### src/rtl/router_fsm_nch.sv
// router_fsm_nch: N-channel router control FSM with invalid-address dropping.
// Optional macro WAIT_TIMEOUT_EN adds a bounded WAIT_TILL_EMPTY with timeout_err.
module router_fsm_nch #(
  parameter int N_CH         = 3,
  parameter int ADDR_W       = 2,
  parameter int WAIT_TIMEOUT = 255
) (
  input  logic              clock,
  input  logic              reset,
  input  logic              pkt_valid,
  input  logic [ADDR_W-1:0] data_in,
  input  logic [N_CH-1:0]   fifo_full,
  input  logic [N_CH-1:0]   fifo_empty,
  input  logic [N_CH-1:0]   soft_reset,
  input  logic              parity_done,
  input  logic              low_pkt_valid,
  output logic              detect_add,
  output logic              lfd_state,
  output logic              ld_state,
  output logic              laf_state,
  output logic              full_state,
  output logic              rst_int_reg,
  output logic              write_enb_reg,
  output logic              busy,
  output logic              drop_state,
  output logic [N_CH-1:0]   dest_sel,
  output logic              timeout_err
);

  typedef enum logic [3:0] {
    S_DA   = 4'd0,
    S_LFD  = 4'd1,
    S_LD   = 4'd2,
    S_LP   = 4'd3,
    S_CPE  = 4'd4,
    S_FFS  = 4'd5,
    S_LAF  = 4'd6,
    S_WTE  = 4'd7,
    S_DROP = 4'd8
  } state_t;

  if (N_CH < 2 || N_CH > 8 || (1 << ADDR_W) < N_CH
      || WAIT_TIMEOUT < 1) begin : g_bad_param
    $error("router_fsm_nch: illegal parameters");
  end

  state_t          r_state;
  state_t          w_next;
  logic [N_CH-1:0] r_dest;
  logic [N_CH-1:0] w_a_oh;
  logic            w_a_ok;
  logic            w_a_empty;
  logic            w_latch;
  logic            w_full;
  logic            w_empty;
  logic            w_srst;
  logic            w_tmo;

  // one-hot decode of the header address; out-of-range gives all zeros
  always_comb begin
    w_a_oh = '0;
    for (int i = 0; i < N_CH; i++) begin
      w_a_oh[i] = (32'(data_in) == i);
    end
  end

  assign w_a_ok    = |w_a_oh;
  assign w_a_empty = |(w_a_oh & fifo_empty);
  assign w_full    = |(r_dest & fifo_full);
  assign w_empty   = |(r_dest & fifo_empty);
  assign w_srst    = |(r_dest & soft_reset);

`ifdef WAIT_TIMEOUT_EN
  localparam int TW = (WAIT_TIMEOUT > 255) ? 16 : 8;
  logic [TW-1:0] r_timer;
  logic          r_tmo_err;

  assign w_tmo = (r_timer == TW'(WAIT_TIMEOUT - 1));

  // wait timer counts cycles in WAIT_TILL_EMPTY; pulse on timeout exit
  always_ff @(posedge clock) begin
    if (reset) begin
      r_timer   <= '0;
      r_tmo_err <= 1'b0;
    end else begin
      r_timer   <= (r_state == S_WTE) ? r_timer + TW'(1) : '0;
      r_tmo_err <= (r_state == S_WTE) && (w_next == S_DROP);
    end
  end

  assign timeout_err = r_tmo_err;
`else
  assign w_tmo       = 1'b0;
  assign timeout_err = 1'b0;
`endif

  // next-state selection; soft reset of the addressed channel overrides
  always_comb begin
    w_next  = r_state;
    w_latch = 1'b0;
    if (r_state != S_DA && w_srst) begin
      w_next = S_DA;
    end else begin
      case (r_state)
        S_DA: begin
          if (pkt_valid) begin
            unique case (1'b1)
              !w_a_ok: w_next = S_DROP;
              w_a_ok && w_a_empty: begin
                w_next  = S_LFD;
                w_latch = 1'b1;
              end
              w_a_ok && !w_a_empty: begin
                w_next  = S_WTE;
                w_latch = 1'b1;
              end
            endcase
          end
        end
        S_WTE: begin
          if (w_empty)    w_next = S_LFD;
          else if (w_tmo) w_next = S_DROP;
        end
        S_LFD: w_next = S_LD;
        S_LD: begin
          if (w_full)          w_next = S_FFS;
          else if (!pkt_valid) w_next = S_LP;
        end
        S_LP:  w_next = S_CPE;
        S_CPE: w_next = w_full ? S_FFS : S_DA;
        S_FFS: begin
          if (!w_full) w_next = S_LAF;
        end
        S_LAF: begin
          if (parity_done)        w_next = S_DA;
          else if (low_pkt_valid) w_next = S_LP;
          else                    w_next = S_LD;
        end
        S_DROP: begin
          if (!pkt_valid) w_next = S_DA;
        end
        default: w_next = S_DA;
      endcase
    end
  end

  // state and latched destination
  always_ff @(posedge clock) begin
    if (reset) begin
      r_state <= S_DA;
      r_dest  <= N_CH'(1);
    end else begin
      r_state <= w_next;
      if (w_latch) r_dest <= w_a_oh;
    end
  end

  // Moore output decode; illegal encodings drive everything low
  always_comb begin
    detect_add    = 1'b0;
    lfd_state     = 1'b0;
    ld_state      = 1'b0;
    laf_state     = 1'b0;
    full_state    = 1'b0;
    rst_int_reg   = 1'b0;
    write_enb_reg = 1'b0;
    busy          = 1'b0;
    drop_state    = 1'b0;
    dest_sel      = '0;
    case (r_state)
      S_DA: detect_add = 1'b1;
      S_WTE: begin
        busy     = 1'b1;
        dest_sel = r_dest;
      end
      S_LFD: begin
        lfd_state = 1'b1;
        busy      = 1'b1;
        dest_sel  = r_dest;
      end
      S_LD: begin
        ld_state      = 1'b1;
        write_enb_reg = 1'b1;
        dest_sel      = r_dest;
      end
      S_LP: begin
        write_enb_reg = 1'b1;
        busy          = 1'b1;
        dest_sel      = r_dest;
      end
      S_CPE: begin
        rst_int_reg = 1'b1;
        busy        = 1'b1;
        dest_sel    = r_dest;
      end
      S_FFS: begin
        full_state = 1'b1;
        busy       = 1'b1;
        dest_sel   = r_dest;
      end
      S_LAF: begin
        laf_state     = 1'b1;
        write_enb_reg = 1'b1;
        busy          = 1'b1;
        dest_sel      = r_dest;
      end
      S_DROP: drop_state = 1'b1;
      default: ;
    endcase
  end

endmodule

### config.mk
export PLATFORM = ihp-sg13g2
export DESIGN_NAME = router_fsm_nch
export DESIGN_NICKNAME = d
export VERILOG_FILES = /design/src/rtl/router_fsm_nch.sv
export SDC_FILE = /design/constraint.sdc
export NUM_CORES = 1
export LEC_CHECK = 0
export CORE_AREA = 20 20 83 86
export DETAILED_ROUTE_END_ITERATION = 8
export DIE_AREA = 0 0 103 106
export DONT_BUFFER_PORTS = 1
export GPL_ROUTABILITY_DRIVEN = 1
export PLACE_DENSITY_LB_ADDON = 0.05
export SKIP_CTS_REPAIR_TIMING = 1
export SLEW_MARGIN = 15
export SYNTH_ARGS = -nofsm -noshare
export SYNTH_HDL_FRONTEND = slang
export SYNTH_SLANG_ARGS = --single-unit
### constraint.sdc
create_clock -name clock -period 2 [get_ports clock]
set_clock_uncertainty 0.1 [all_clocks]
set_input_delay 0.4 -clock clock [delete_from_list [all_inputs] [get_ports clock]]
set_output_delay 0.4 -clock clock [all_outputs]
set_load 0.05 [all_outputs]
### ihp-sg13g2_excerpts/config.mk
# Excerpt of ihp-sg13g2/config.mk
# The design's config.mk overrides what is set with ?=.
export DONT_USE_CELLS += \
sg13g2_lgcp_1 \
sg13g2_sighold \
sg13g2_slgcp_1 \
sg13g2_dfrbp_2
export MIN_ROUTING_LAYER    ?= Metal2
export MAX_ROUTING_LAYER    ?= Metal5
### ihp-sg13g2_excerpts/tech.lef
# Excerpt of ihp-sg13g2/lef/sg13g2_tech.lef
LAYER Metal2
  TYPE ROUTING ;
  DIRECTION VERTICAL ;
  PITCH 0.48 ;
  WIDTH 0.20 ;
END Metal2
LAYER Metal3
  TYPE ROUTING ;
  DIRECTION HORIZONTAL ;
  PITCH 0.42 ;
  WIDTH 0.20 ;
END Metal3
LAYER Metal4
  TYPE ROUTING ;
  DIRECTION VERTICAL ;
  PITCH 0.48 ;
  WIDTH 0.20 ;
END Metal4
LAYER Metal5
  TYPE ROUTING ;
  DIRECTION HORIZONTAL ;
  PITCH 0.42 ;
  WIDTH 0.20 ;
END Metal5
# Excerpt of ihp-sg13g2/lef/sg13g2_stdcell.lef
SITE CoreSite
  CLASS CORE ;
  SIZE 0.48 BY 3.78 ;
END CoreSite
### ihp-sg13g2_excerpts/setRC.tcl
# Excerpt of ihp-sg13g2/setRC.tcl
# kohm/um and pF/um, for estimates until the routed wires are extracted.
set_layer_rc -layer Metal2 -resistance 2.53519E-03 -capacitance 1.69121E-04
set_layer_rc -layer Metal3 -resistance 1.54329E-03 -capacitance 1.82832E-04
set_layer_rc -layer Metal4 -resistance 6.31424E-04 -capacitance 1.66454E-04
set_layer_rc -layer Metal5 -resistance 6.84051E-04 -capacitance 8.57431E-05
set_wire_rc -signal -resistance 2.07259E-03 -capacitance 1.73072E-04
set_wire_rc -clock -resistance 2.48603E-03 -capacitance 1.44812E-04
### ihp-sg13g2_excerpts/cells.lib
/* Excerpt of the cell library that the flow read, with its values unchanged. It holds, for a
   selection of cell families, the type with the most total area after synthesis of the first run.
   It also covers part of the worst setup path after layout of the first run. Delay tables are given
   for some arcs of that path. Further tables are examples, with their first few index points only.
   Other cells, attributes and tables are omitted. */
/* ihp-sg13g2/lib/sg13g2_stdcell_typ_1p20V_25C.lib */
library (sg13g2_stdcell_typ_1p20V_25C) {
  delay_model : table_lookup;
  capacitive_load_unit (1,pf);
  leakage_power_unit : "1pW";
  time_unit : "1ns";
  voltage_unit : "1V";
  nom_temperature : 25;
  nom_voltage : 1.2;
  operating_conditions (sg13g2_stdcell_typ_1p20V_25C) {
    process : 1;
    temperature : 25;
    voltage : 1.2;
  }
  power_lut_template (POWER_7x7ds1) {
    variable_1 : input_transition_time;
    variable_2 : total_output_net_capacitance;
  }
  lu_table_template (TIMING_DELAY_7x7ds1) {
    variable_1 : input_net_transition;
    variable_2 : total_output_net_capacitance;
  }
  power_lut_template (passive_POWER_7x1ds1) {
    variable_1 : input_transition_time;
  }
  cell (sg13g2_and2_1) {
    area : 9.072;
    cell_leakage_power : 137.61;
    pin (X) {
      direction : "output";
      function : "(A*B)";
      max_capacitance : 0.3;
    }
    pin (A) {
      direction : "input";
      capacitance : 0.00254256;
    }
    pin (B) {
      direction : "input";
      capacitance : 0.00253612;
    }
  }
  cell (sg13g2_buf_1) {
    area : 7.2576;
    pin (X) {
      direction : "output";
      function : "A";
      max_capacitance : 0.3;
      timing () {
        related_pin : "A";
        timing_sense : positive_unate;
        timing_type : combinational;
        cell_rise (TIMING_DELAY_7x7ds1) {
          index_1 ("0.0186, 0.0966, 0.174, 0.3294, 0.6408, 1.263, 2.5074");
          index_2 ("0.001, 0.0234, 0.039, 0.0648, 0.108, 0.18, 0.3");
          values ( \
            "0.0497009, 0.115315, 0.158891, 0.230819, 0.350969, 0.551218, 0.884669", \
            "0.0829743, 0.149228, 0.192875, 0.26469, 0.385024, 0.585176, 0.91895", \
            "0.103788, 0.170779, 0.214343, 0.286279, 0.406452, 0.606907, 0.940268", \
            "0.132908, 0.202704, 0.246186, 0.317797, 0.437829, 0.63809, 0.971759", \
            "0.172056, 0.249008, 0.292117, 0.363637, 0.483223, 0.683356, 1.01661", \
            "0.224761, 0.315172, 0.358203, 0.429152, 0.5489, 0.747993, 1.08054", \
            "0.295565, 0.406667, 0.45348, 0.525325, 0.64542, 0.845755, 1.1786" \
          );
        }
      }
    }
    pin (A) {
      direction : "input";
      capacitance : 0.00226339;
    }
  }
  cell (sg13g2_buf_8) {
    area : 23.5872;
    cell_leakage_power : 692.69;
    pin (X) {
      direction : "output";
      function : "A";
      max_capacitance : 2.4;
    }
    pin (A) {
      direction : "input";
      capacitance : 0.00856578;
    }
  }
  cell (sg13g2_dfrbpq_1) {
    area : 48.9888;
    cell_leakage_power : 510.516;
    pin (Q) {
      direction : "output";
      function : "IQ";
      max_capacitance : 0.3;
      timing () {
        related_pin : "CLK";
        timing_sense : non_unate;
        timing_type : rising_edge;
        cell_fall (TIMING_DELAY_7x7ds1) {
          index_1 ("0.0186, 0.0966, 0.174, 0.3294, 0.6408, 1.263, 2.5074");
          index_2 ("0.001, 0.0234, 0.039, 0.0648, 0.108, 0.18, 0.3");
          values ( \
            "0.154285, 0.209118, 0.243731, 0.300859, 0.396453, 0.555453, 0.820278", \
            "0.191894, 0.246853, 0.281603, 0.338701, 0.434144, 0.593605, 0.857955", \
            "0.217177, 0.272107, 0.306819, 0.363899, 0.459339, 0.618299, 0.883161", \
            "0.253708, 0.308658, 0.343414, 0.400468, 0.495945, 0.654813, 0.919667", \
            "0.304544, 0.359502, 0.394272, 0.451322, 0.546755, 0.705678, 0.97054", \
            "0.373717, 0.428682, 0.463415, 0.520528, 0.615938, 0.774976, 1.03977", \
            "0.460282, 0.51517, 0.549932, 0.607023, 0.702482, 0.861511, 1.12629" \
          );
        }
      }
    }
    pin (CLK) {
      direction : "input";
      capacitance : 0.00276968;
      internal_power () {
        rise_power (passive_POWER_7x1ds1) {
          index_1 ("0.0186, 0.0966, 0.174");
          values ( \
            "0.0110468, 0.0106605, 0.0106869" \
          );
        }
      }
    }
    pin (D) {
      direction : "input";
      capacitance : 0.00141962;
    }
    pin (RESET_B) {
      direction : "input";
      capacitance : 0.00508666;
    }
    ff (IQ,IQN) {
      clear : "RESET_B'";
      clocked_on : "CLK";
      next_state : "D";
    }
  }
  cell (sg13g2_nand2b_1) {
    area : 9.072;
    cell_leakage_power : 128.618;
    pin (Y) {
      direction : "output";
      function : "!(!A_N*B)";
      max_capacitance : 0.3;
    }
    pin (A_N) {
      direction : "input";
      capacitance : 0.00224218;
    }
    pin (B) {
      direction : "input";
      capacitance : 0.00302537;
    }
  }
  cell (sg13g2_nor2_1) {
    area : 7.2576;
    cell_leakage_power : 82.9235;
    pin (Y) {
      direction : "output";
      function : "!(A+B)";
      max_capacitance : 0.3;
      internal_power () {
        related_pin : "B";
        rise_power (POWER_7x7ds1) {
          index_1 ("0.0186, 0.0966, 0.174");
          index_2 ("0.001, 0.0234");
          values ( \
            "0.00214703, 0.00254861", \
            "0.00206685, 0.00230515", \
            "0.00221496, 0.00228389" \
          );
        }
      }
    }
    pin (A) {
      direction : "input";
      capacitance : 0.00304068;
    }
    pin (B) {
      direction : "input";
      capacitance : 0.00291906;
    }
  }
  cell (sg13g2_nor4_2) {
    area : 21.7728;
    pin (Y) {
      direction : "output";
      function : "!(A+B+C+D)";
      max_capacitance : 0.6;
      timing () {
        related_pin : "A";
        timing_sense : negative_unate;
        timing_type : combinational;
        cell_rise (TIMING_DELAY_7x7ds1) {
          index_1 ("0.0186, 0.0966, 0.174, 0.3294, 0.6408, 1.263, 2.5074");
          index_2 ("0.001, 0.0468, 0.078, 0.1296, 0.216, 0.36, 0.6");
          values ( \
            "0.111204, 0.386114, 0.570494, 0.875226, 1.38517, 2.23498, 3.65122", \
            "0.13666, 0.41212, 0.597162, 0.9026, 1.41326, 2.26325, 3.67965", \
            "0.153314, 0.431654, 0.616906, 0.92241, 1.43355, 2.28362, 3.69974", \
            "0.175937, 0.465974, 0.651832, 0.95763, 1.47227, 2.31937, 3.73643", \
            "0.202236, 0.523651, 0.715443, 1.02435, 1.53574, 2.3867, 3.80406", \
            "0.226634, 0.61119, 0.819002, 1.14323, 1.66535, 2.51877, 3.93516", \
            "0.251214, 0.738489, 0.981652, 1.3404, 1.89618, 2.77534, 4.20275" \
          );
        }
      }
    }
    pin (A) {
      direction : "input";
      capacitance : 0.00575888;
    }
    pin (B) {
      direction : "input";
      capacitance : 0.00571716;
    }
    pin (C) {
      direction : "input";
      capacitance : 0.00567206;
    }
    pin (D) {
      direction : "input";
      capacitance : 0.00553397;
    }
  }
}
; Cells and area after synthesis of the first run, for the excerpt's cell types
[synth_cell_usage]
columns = cell_type, count, total_area_um2
row1 = dfrbpq_1, 7, 342.9
row2 = nor2_1, 11, 79.8
row3 = and2_1, 8, 72.6
row4 = nand2b_1, 8, 72.6
row5 = buf_8, 3, 70.8
row6 = nor4_2, 1, 21.8
row7 = buf_1, 1, 7.3
row8 = other types (21), 57, 569.5
row9 = all cells, 96, 1237.2

; Worst setup path after layout of the first run, arc by arc
; Extracted parasitics: loads include the wires, and delays are computed at the effective capacitance, not at the whole load.
[layout_path_start]
path_type = register -> output
launch_clock_arrival_ns = 0.1450
[layout_path_arcs]
columns = cell_type, pins, edges, wire_delay_in_ns, input_slew_ns, fanout, load_pF, arc_delay_ns, out_arrival_ns
row1 = dfrbpq_1, CLK -> Q, rise -> fall, 0.0000, 0.0461, 8, 0.0402, 0.2592, 0.4043
row2 = nor4_2, A -> Y, fall -> rise, 0.0006, 0.1283, 8, 0.0387, 0.3708, 0.7757
row3 = buf_1, A -> X, rise -> rise, 0.0002, 0.3705, 1, 0.0521, 0.2882, 1.0640
[layout_capture]
arrival_time_ns = 1.0647
required_time_ns = 1.5000
setup_slack_ns = 0.4353

==> run metrics, run 1 <==
R2R cell count=6; Post-Syn Area per Cell=12.9 sq um; H-tree depth reported by CTS=1; top-count cell post-synth=nor2_1; Yosys Warn Count=1; CTS tree=built; max-fanout violation count=0; worst-margin pin slew=473 ps; fin cells=108; Longest Clk Path Bufs=2; FF-to-FF Start=r_state[1]; Clock Latency Late Sink=around 150 ps; Seq/Total Area, Yosys=27.7%; vias in the first global route=697; DR WL/cell=26.1 um; initial antenna violation count=0; fmax=639 MHz; critical path type=reg -> out; most frequent cells after synthesis=nor2_1, and2_1, nand2_1, nand2b_1, dfrbpq_1; multi-input logic area=771 sq um; Synth Cell Area=0.00124 sq mm; vias post-DR=641; Worst Hold End=r_dest[2]; share of cells above drive strength 1=7.41%; critical path required time=1500 ps; Die Ht=106 um; Synth area leaders=dfrbpq_1, nor2_1, and2_1; area growth from synthesis to layout=3.23%; io pins=29; DRT antenna net count=0; dpl hpwl=2420 um; Slew Viols, Final=0; area of placed instances=around 0.0012 sq mm; WP data arrival=1060 ps; Psw=0.378 mW; vias per std cell=slightly below 6; placed cell count=104; hold slack=206 ps; maximum net fanout on the critical path=8; VDD IR max=roughly 2800 uV; Total GRT Usage=under 10%; Min-Delay Startpoint=reset; hold depth=1; Metal2 wire length=1550 um; tap cells=0; r2r endpoint=r_state[3]; Nets=~130; wire length on Metal3=1260 um; leakage=156 nW; Pwr Density=616 mW/mm^2; largest net degree at the start of global routing=9; full die area=0.0109 sq mm; clock period minus worst slack=1560 ps; worst rel slew slack=around four fifths; Metal4 routed WL=~10 um; final setup vio count=0; Setup WS pre-CTS=about 590 ps; part of the power in combinational logic=56.9%; Ant. Diodes=0; Setup WS post-layout=435 ps; Setup Total Neg Slack=0 ps; Synth Instances=between 90 and 100; RSZ-0062 raised after global routing=false; Flop pwr share=35.3%; register-to-register setup slack=580 ps; Filler cells=268; outcome=complete, no violations; first drt pass iteration count=4; Top FF cell, synth=dfrbpq_1; wirelength, routed=2820 um; CP endpoint kind=primary output; Design Area, Final=0.00128 sq mm; switch share=48.1%; CTS Buf Count=3; final hold viol count=0; count of cell types in the netlist=28; Reg area=343 sq um; Horiz. Die Dim=103 um; crit path launch type=flip-flop; max cap viols=0; core area=0.00377 sq mm; Remaining DRCs=0; initial drt markers=31; clock power share=under 10%; Min-Delay Path Class=in -> reg; FF+latch count, synth=7; routability cong.=0.530; most area-hungry cell type in the Yosys netlist=dfrbpq_1; PortBufs=0; GR Overflow Total=0; Yosys top cell area share=27.7%; Root Driver=buf_2; crit share post-route=between 70 and 80%; clk sinks=7; DR top layer=Metal4; clock-pin slew on the worst setup and hold paths=50 ps; Initial Utilization=between 30 and 40%; first-pass GRT wire length=4550 um; std cell rows=16; internal power=0.408 mW
-- per-layer routing --
| metal | GRT usage, % | vias up |
|---|---|---|
| Metal1 | - | 348 |
| Metal2 | 9.93 | 291 |
| Metal3 | 5.89 | 2 |
| Metal4 | 0 | 0 |
| Metal5 | 0 | - |
-- area by class of cell --
cell class | count | area share (%)
multi-input combinational | 78 | 60.4
sequential | 7 | 26.8
tie | 8 | 4.55
timing repair buffer | 7 | 3.98
clock buffer | 3 | 2.13
inverter | 4 | 1.70
clock inverter | 1 | 0.426
-- kinds of logic after synthesis --
family	synth area share (%)
muxes	4.40
buffers and inverters	8.80
DFF	27.7
AOI/OAI and AO/OA	15.1
other	1.17
and+or+nand+nor	42.8
-- worst max path at each step --
stage | start | endpoint | slack [ps] | cells after the start
3_5_place_dp | r_state[3] | rst_int_reg | 590 | 4
3_3_place_gp | r_state[3] | r_state[0] | 560 | 7
4_1_cts | r_state[0] | detect_add | 410 | 2
2_1_floorplan | r_state[3] | r_state[0] | 450 | 6
6_report | r_state[0] | detect_add | 440 | 2
5_1_grt | r_state[0] | detect_add | 330 | 2
-- sequential cells by signal, summed over array words and instances, names as in the netlist --
register / count
r_state: 4
r_dest: 3
-- power by group through the flow --
stage	Sequential, mW	Clock (mW)	Combinational [mW]
2_1_floorplan	0.261	0	0.425
3_3_place_gp	0.282	0	0.457
3_5_place_dp	0.281	0	0.451
4_1_cts	0.278	0.0648	0.452
5_1_grt	0.283	0.0708	0.493
6_report	0.278	0.0610	0.448
-- critical path: stages (launching register included) --
cell and delay, ps:
dfrbpq_1 260, nor4_2 370, buf_1 290
-- stage by stage --
| stage | utilization (%) | power, mW |
|---|---|---|
| after detailed placement | 33.0 | 0.732 |
| after global placement | 33.0 | 0.739 |
| after floorplan | - | 0.686 |
| final | 33.8 | 0.787 |
| after CTS | 33.8 | 0.795 |
| after global routing | 33.8 | 0.847 |
-- cell usage in the layout (no fill, tap or decap) --
| cell type | Yosys | routed |
|---|---|---|
| buf_2 | 1 | 3 |
| a21oi_1 | 6 | 6 |
| tiehi | 1 | 7 |
| inv_1 | 4 | 5 |
| nand2_1 | 8 | 8 |
| a21o_1 | 1 | 1 |
| mux2_1 | 3 | 3 |
| nor3_2 | 1 | 1 |
| a22oi_1 | 5 | 5 |
| nor4_2 | 1 | 1 |
| o21ai_1 | 4 | 4 |
| nand2b_1 | 8 | 8 |
| nor2_1 | 11 | 11 |
| buf_1 | 1 | 7 |
| and4_1 | 4 | 4 |
| tielo | 1 | 1 |
| dfrbpq_1 | 7 | 7 |
| a221oi_1 | 1 | 1 |
| nand3_1 | 2 | 2 |
| a21oi_2 | 1 | 1 |
| nor3_1 | 6 | 6 |
| and2_1 | 8 | 8 |
| nor2_2 | 1 | 1 |
| nor2b_1 | 3 | 3 |
| nand2_2 | 1 | 1 |
| or2_1 | 2 | 2 |
| nand4_1 | 1 | 1 |
(Power assumes the default switching activity.)
==> inputs of run 2 (changes only) <==
--- a/config.mk
+++ b/config.mk
@@ -5,6 +5,7 @@
 export SDC_FILE = /design/constraint.sdc
 export NUM_CORES = 1
 export LEC_CHECK = 0
+export ABC_AREA = 1
 export CORE_AREA = 20 20 83 86
 export DETAILED_ROUTE_END_ITERATION = 8
 export DIE_AREA = 0 0 103 106
==> constraint.sdc (replaced) <==
create_clock -name clock -period 1.3 [get_ports clock]
set_clock_uncertainty 0.1 [all_clocks]
set_input_delay 0.26 -clock clock [delete_from_list [all_inputs] [get_ports clock]]
set_output_delay 0.26 -clock clock [all_outputs]
set_load 0.05 [all_outputs]
==> run 2 against run 1 <==
Net effect: combinational power grew 100%; clock power grew 69%; worst hold slack lost 64 ps; critical path depth grew 2; wire length grew 3.2%; non-clock buffer count grew 7; final cell count grew 30%; synthesized cell count grew 22%.
==> run metrics, run 2 <==
outcome=complete, no violations (unchanged); core area=0.00377 sq mm (unchanged); Metal2 wire length=1350 um (was 1550 um); maximum net fanout on the critical path=7 (was 8); fin cells=140 (was 108); critical path type=reg -> out (unchanged); overall power=1.48 mW (was 0.787 mW); max reg flops=4 (unchanged); clk sinks=7 (unchanged); clock period minus worst slack=1230 ps; most flop-heavy register=r_state (unchanged); Largest regs=r_state: 4 flops, r_dest: 3 flops (unchanged); Synth Instances=117 (was 96); Longest Clk Path Bufs=2 (unchanged); slowest stage cell, crit path=dfrbpq_2 (was nor4_2); crit path launch type=flip-flop (unchanged); area growth from synthesis to layout=19.8% (was 3.23%); Synth area leaders=dfrbpq_1, nand2_1, nand3_1 (was dfrbpq_1, nor2_1, and2_1); H-tree depth reported by CTS=1 (unchanged); critical path required time=940 ps (was 1500 ps); Min-Delay Path Class=in -> reg (unchanged); Synth Cell Area=0.00127 sq mm (was 0.00124 sq mm); crit share post-route=94.8%; leakage=144 nW (was 156 nW); wire length on Metal3=1530 um (was 1260 um); full die area=0.0109 sq mm (unchanged); first-pass GRT wire length=4650 um (was 4550 um); CTS tree=built (unchanged); hold slack=142 ps (was 206 ps); share of cells above drive strength 1=24.3% (was 7.41%); top-count cell post-synth=nand2_1 (was nor2_1); xor/xnor share of the synthesized area=0% (unchanged); Cell Chain, Critical Path=nor3_2 > nand2_1 > inv_1 > buf_4 (was nor4_2 > buf_1); Crit. Startpoint=r_state[2] (was r_state[0]); Design Area, Final=0.00153 sq mm (was 0.00128 sq mm); initial drt markers=16 (was 31); Nets=157 (was 125); io pins=29 (unchanged); slowest stage delay, CP=220 ps (was 370 ps); vias post-DR=743 (was 641); Setup WS pre-CTS=91.4 ps (was 589 ps); most frequent cells in the layout=nand2_1, inv_1, nand3_1, nor2b_1, nor2_1 (was nor2_1, nand2b_1, and2_1, nand2_1); Yosys top cell area share=26.9% (was 27.7%); Slew Viols, Final=0 (unchanged); Clock Latency Late Sink=150 ps (about the same); DR top layer=Metal4 (unchanged); most frequent cells after synthesis=nand2_1, inv_1, nand3_1 (was nor2_1, and2_1, nand2_1, nand2b_1, dfrbpq_1); placed cell count=134 (was 104); Layout Utilization=40.4% (was 33.8%); mux cell area share after synthesis=0% (was 4.40%); critical path's top delay family=simple AND/OR/NAND/NOR gates (unchanged); Total GRT Usage=3.90% (was 3.81%); routability cong.=0.508 (was 0.530); Top FF cell, synth=dfrbpq_1 (unchanged); worst rel slew slack=90.8% (was 81.1%); DRT antenna net count=0 (unchanged); Metal4 routed WL=30 um (was 10 um); most area-hungry cell type in the Yosys netlist=dfrbpq_1 (unchanged); Remaining DRCs=0 (unchanged); final setup vio count=0 (unchanged); worst-margin pin slew=232 ps (was 473 ps); DR WL/cell=20.8 um (was 26.1 um); FF+latch count, synth=7 (unchanged); Pwr Density=968 mW/mm^2 (was 616 mW/mm^2); Setup Total Neg Slack=0 ps (unchanged); Ant. Diodes=0 (unchanged); count of cell types in the netlist=20 (was 28); vias per std cell=5.31 (was 5.94); final hold viol count=0 (unchanged); Min-Delay Startpoint=data_in[0] (was reset); Compound-Gate Fraction of Synth Area=5.41% (was 15.1%); std cell rows=16 (unchanged); PortBufs=0 (unchanged); Die Ht=106 um (unchanged); dpl hpwl=2500 um (was 2420 um); Setup WS post-layout=68.2 ps (was 435 ps); CTS Buf Count=3 (unchanged); WP data arrival=870 ps (was 1060 ps); worst path buffer plus inverter count=2 (was 1); clock-pin slew on the worst setup and hold paths=50 ps (about the same); Post-Syn Area per Cell=10.9 sq um (was 12.9 sq um); VDD IR max=10500 uV (was 2760 uV); first drt pass iteration count=4 (unchanged); vias in the first global route=821 (was 697); Horiz. Die Dim=103 um (unchanged); largest family of logic cells by synthesized area=simple AND/OR/NAND/NOR gates (unchanged); max-fanout violation count=0 (unchanged); GR Overflow Total=0 (unchanged); largest net degree at the start of global routing=9 (unchanged); Initial Utilization=33.8% (was 32.8%); Yosys Warn Count=1 (unchanged); wirelength, routed=2910 um (was 2820 um); Root Driver=buf_2 (unchanged); Simple-Gate Fraction of Synth Area=58.4% (was 42.8%); max cap viols=0 (unchanged); FF-to-FF Start=r_state[3] (was r_state[1]); CP endpoint kind=primary output (unchanged); initial antenna violation count=0 (unchanged); Seq/Total Area, Yosys=26.9% (was 27.7%); fmax=812 MHz; tap cells=0 (unchanged); leading cell type in the layout, fill and taps excluded=nand2_1 (was nor2_1); area of placed instances=0.00143 sq mm (was 0.00124 sq mm); RSZ-0062 raised after global routing=false (unchanged)
-- run 2: cell count changes after synthesis, sizes merged, moves of 8 or more --
cell   change
nor2b      +9
and2       -8
nand2     +28
inv       +11
nand3     +10
-- run 2: path summary, 6_finish.rpt --
path	end	slack (ps)	depth (start not counted)
worst max-delay path	detect_add	70	4
worst max register to register	r_state[0]	110	10
worst min register to register	r_state[3]	270	2
worst min-delay path	r_dest[1]	140	2
-- run 2: report_power, final --
| part | switching (mW) | total, mW | internal, mW |
|---|---|---|---|
| Clock | 0.0544 | 0.103 | 0.0480 |
| Combinational | 0.561 | 0.905 | 0.344 |
| Sequential | 0.0743 | 0.469 | 0.394 |
| Total | 0.690 | 1.48 | 0.787 |
-- run 2: kinds of logic after synthesis --
| logic type | after synthesis |
|---|---|
| compound gates | 7 |
| buf+inv | 16 |
| flops | 7 |
| other cells | 2 |
| simple gates | 85 |
-- run 2: metal layers --
metal / GRT usage (%) / up-vias
Metal2: 8.41 / 324
Metal3: 7.31 / 9
Metal5: 0 / -
Metal1: - / 410
Metal4: 0 / 0
-- run 2: area by class of cell --
class | count | area [sq um]
fillers | 263 | 2250
clock buffers | 3 | 27.2
flip-flops and latches | 7 | 350
multi-input cells | 92 | 831
tie cells | 8 | 58.1
clock inverters | 1 | 5.44
inverters | 15 | 96.2
repair buffers | 14 | 158
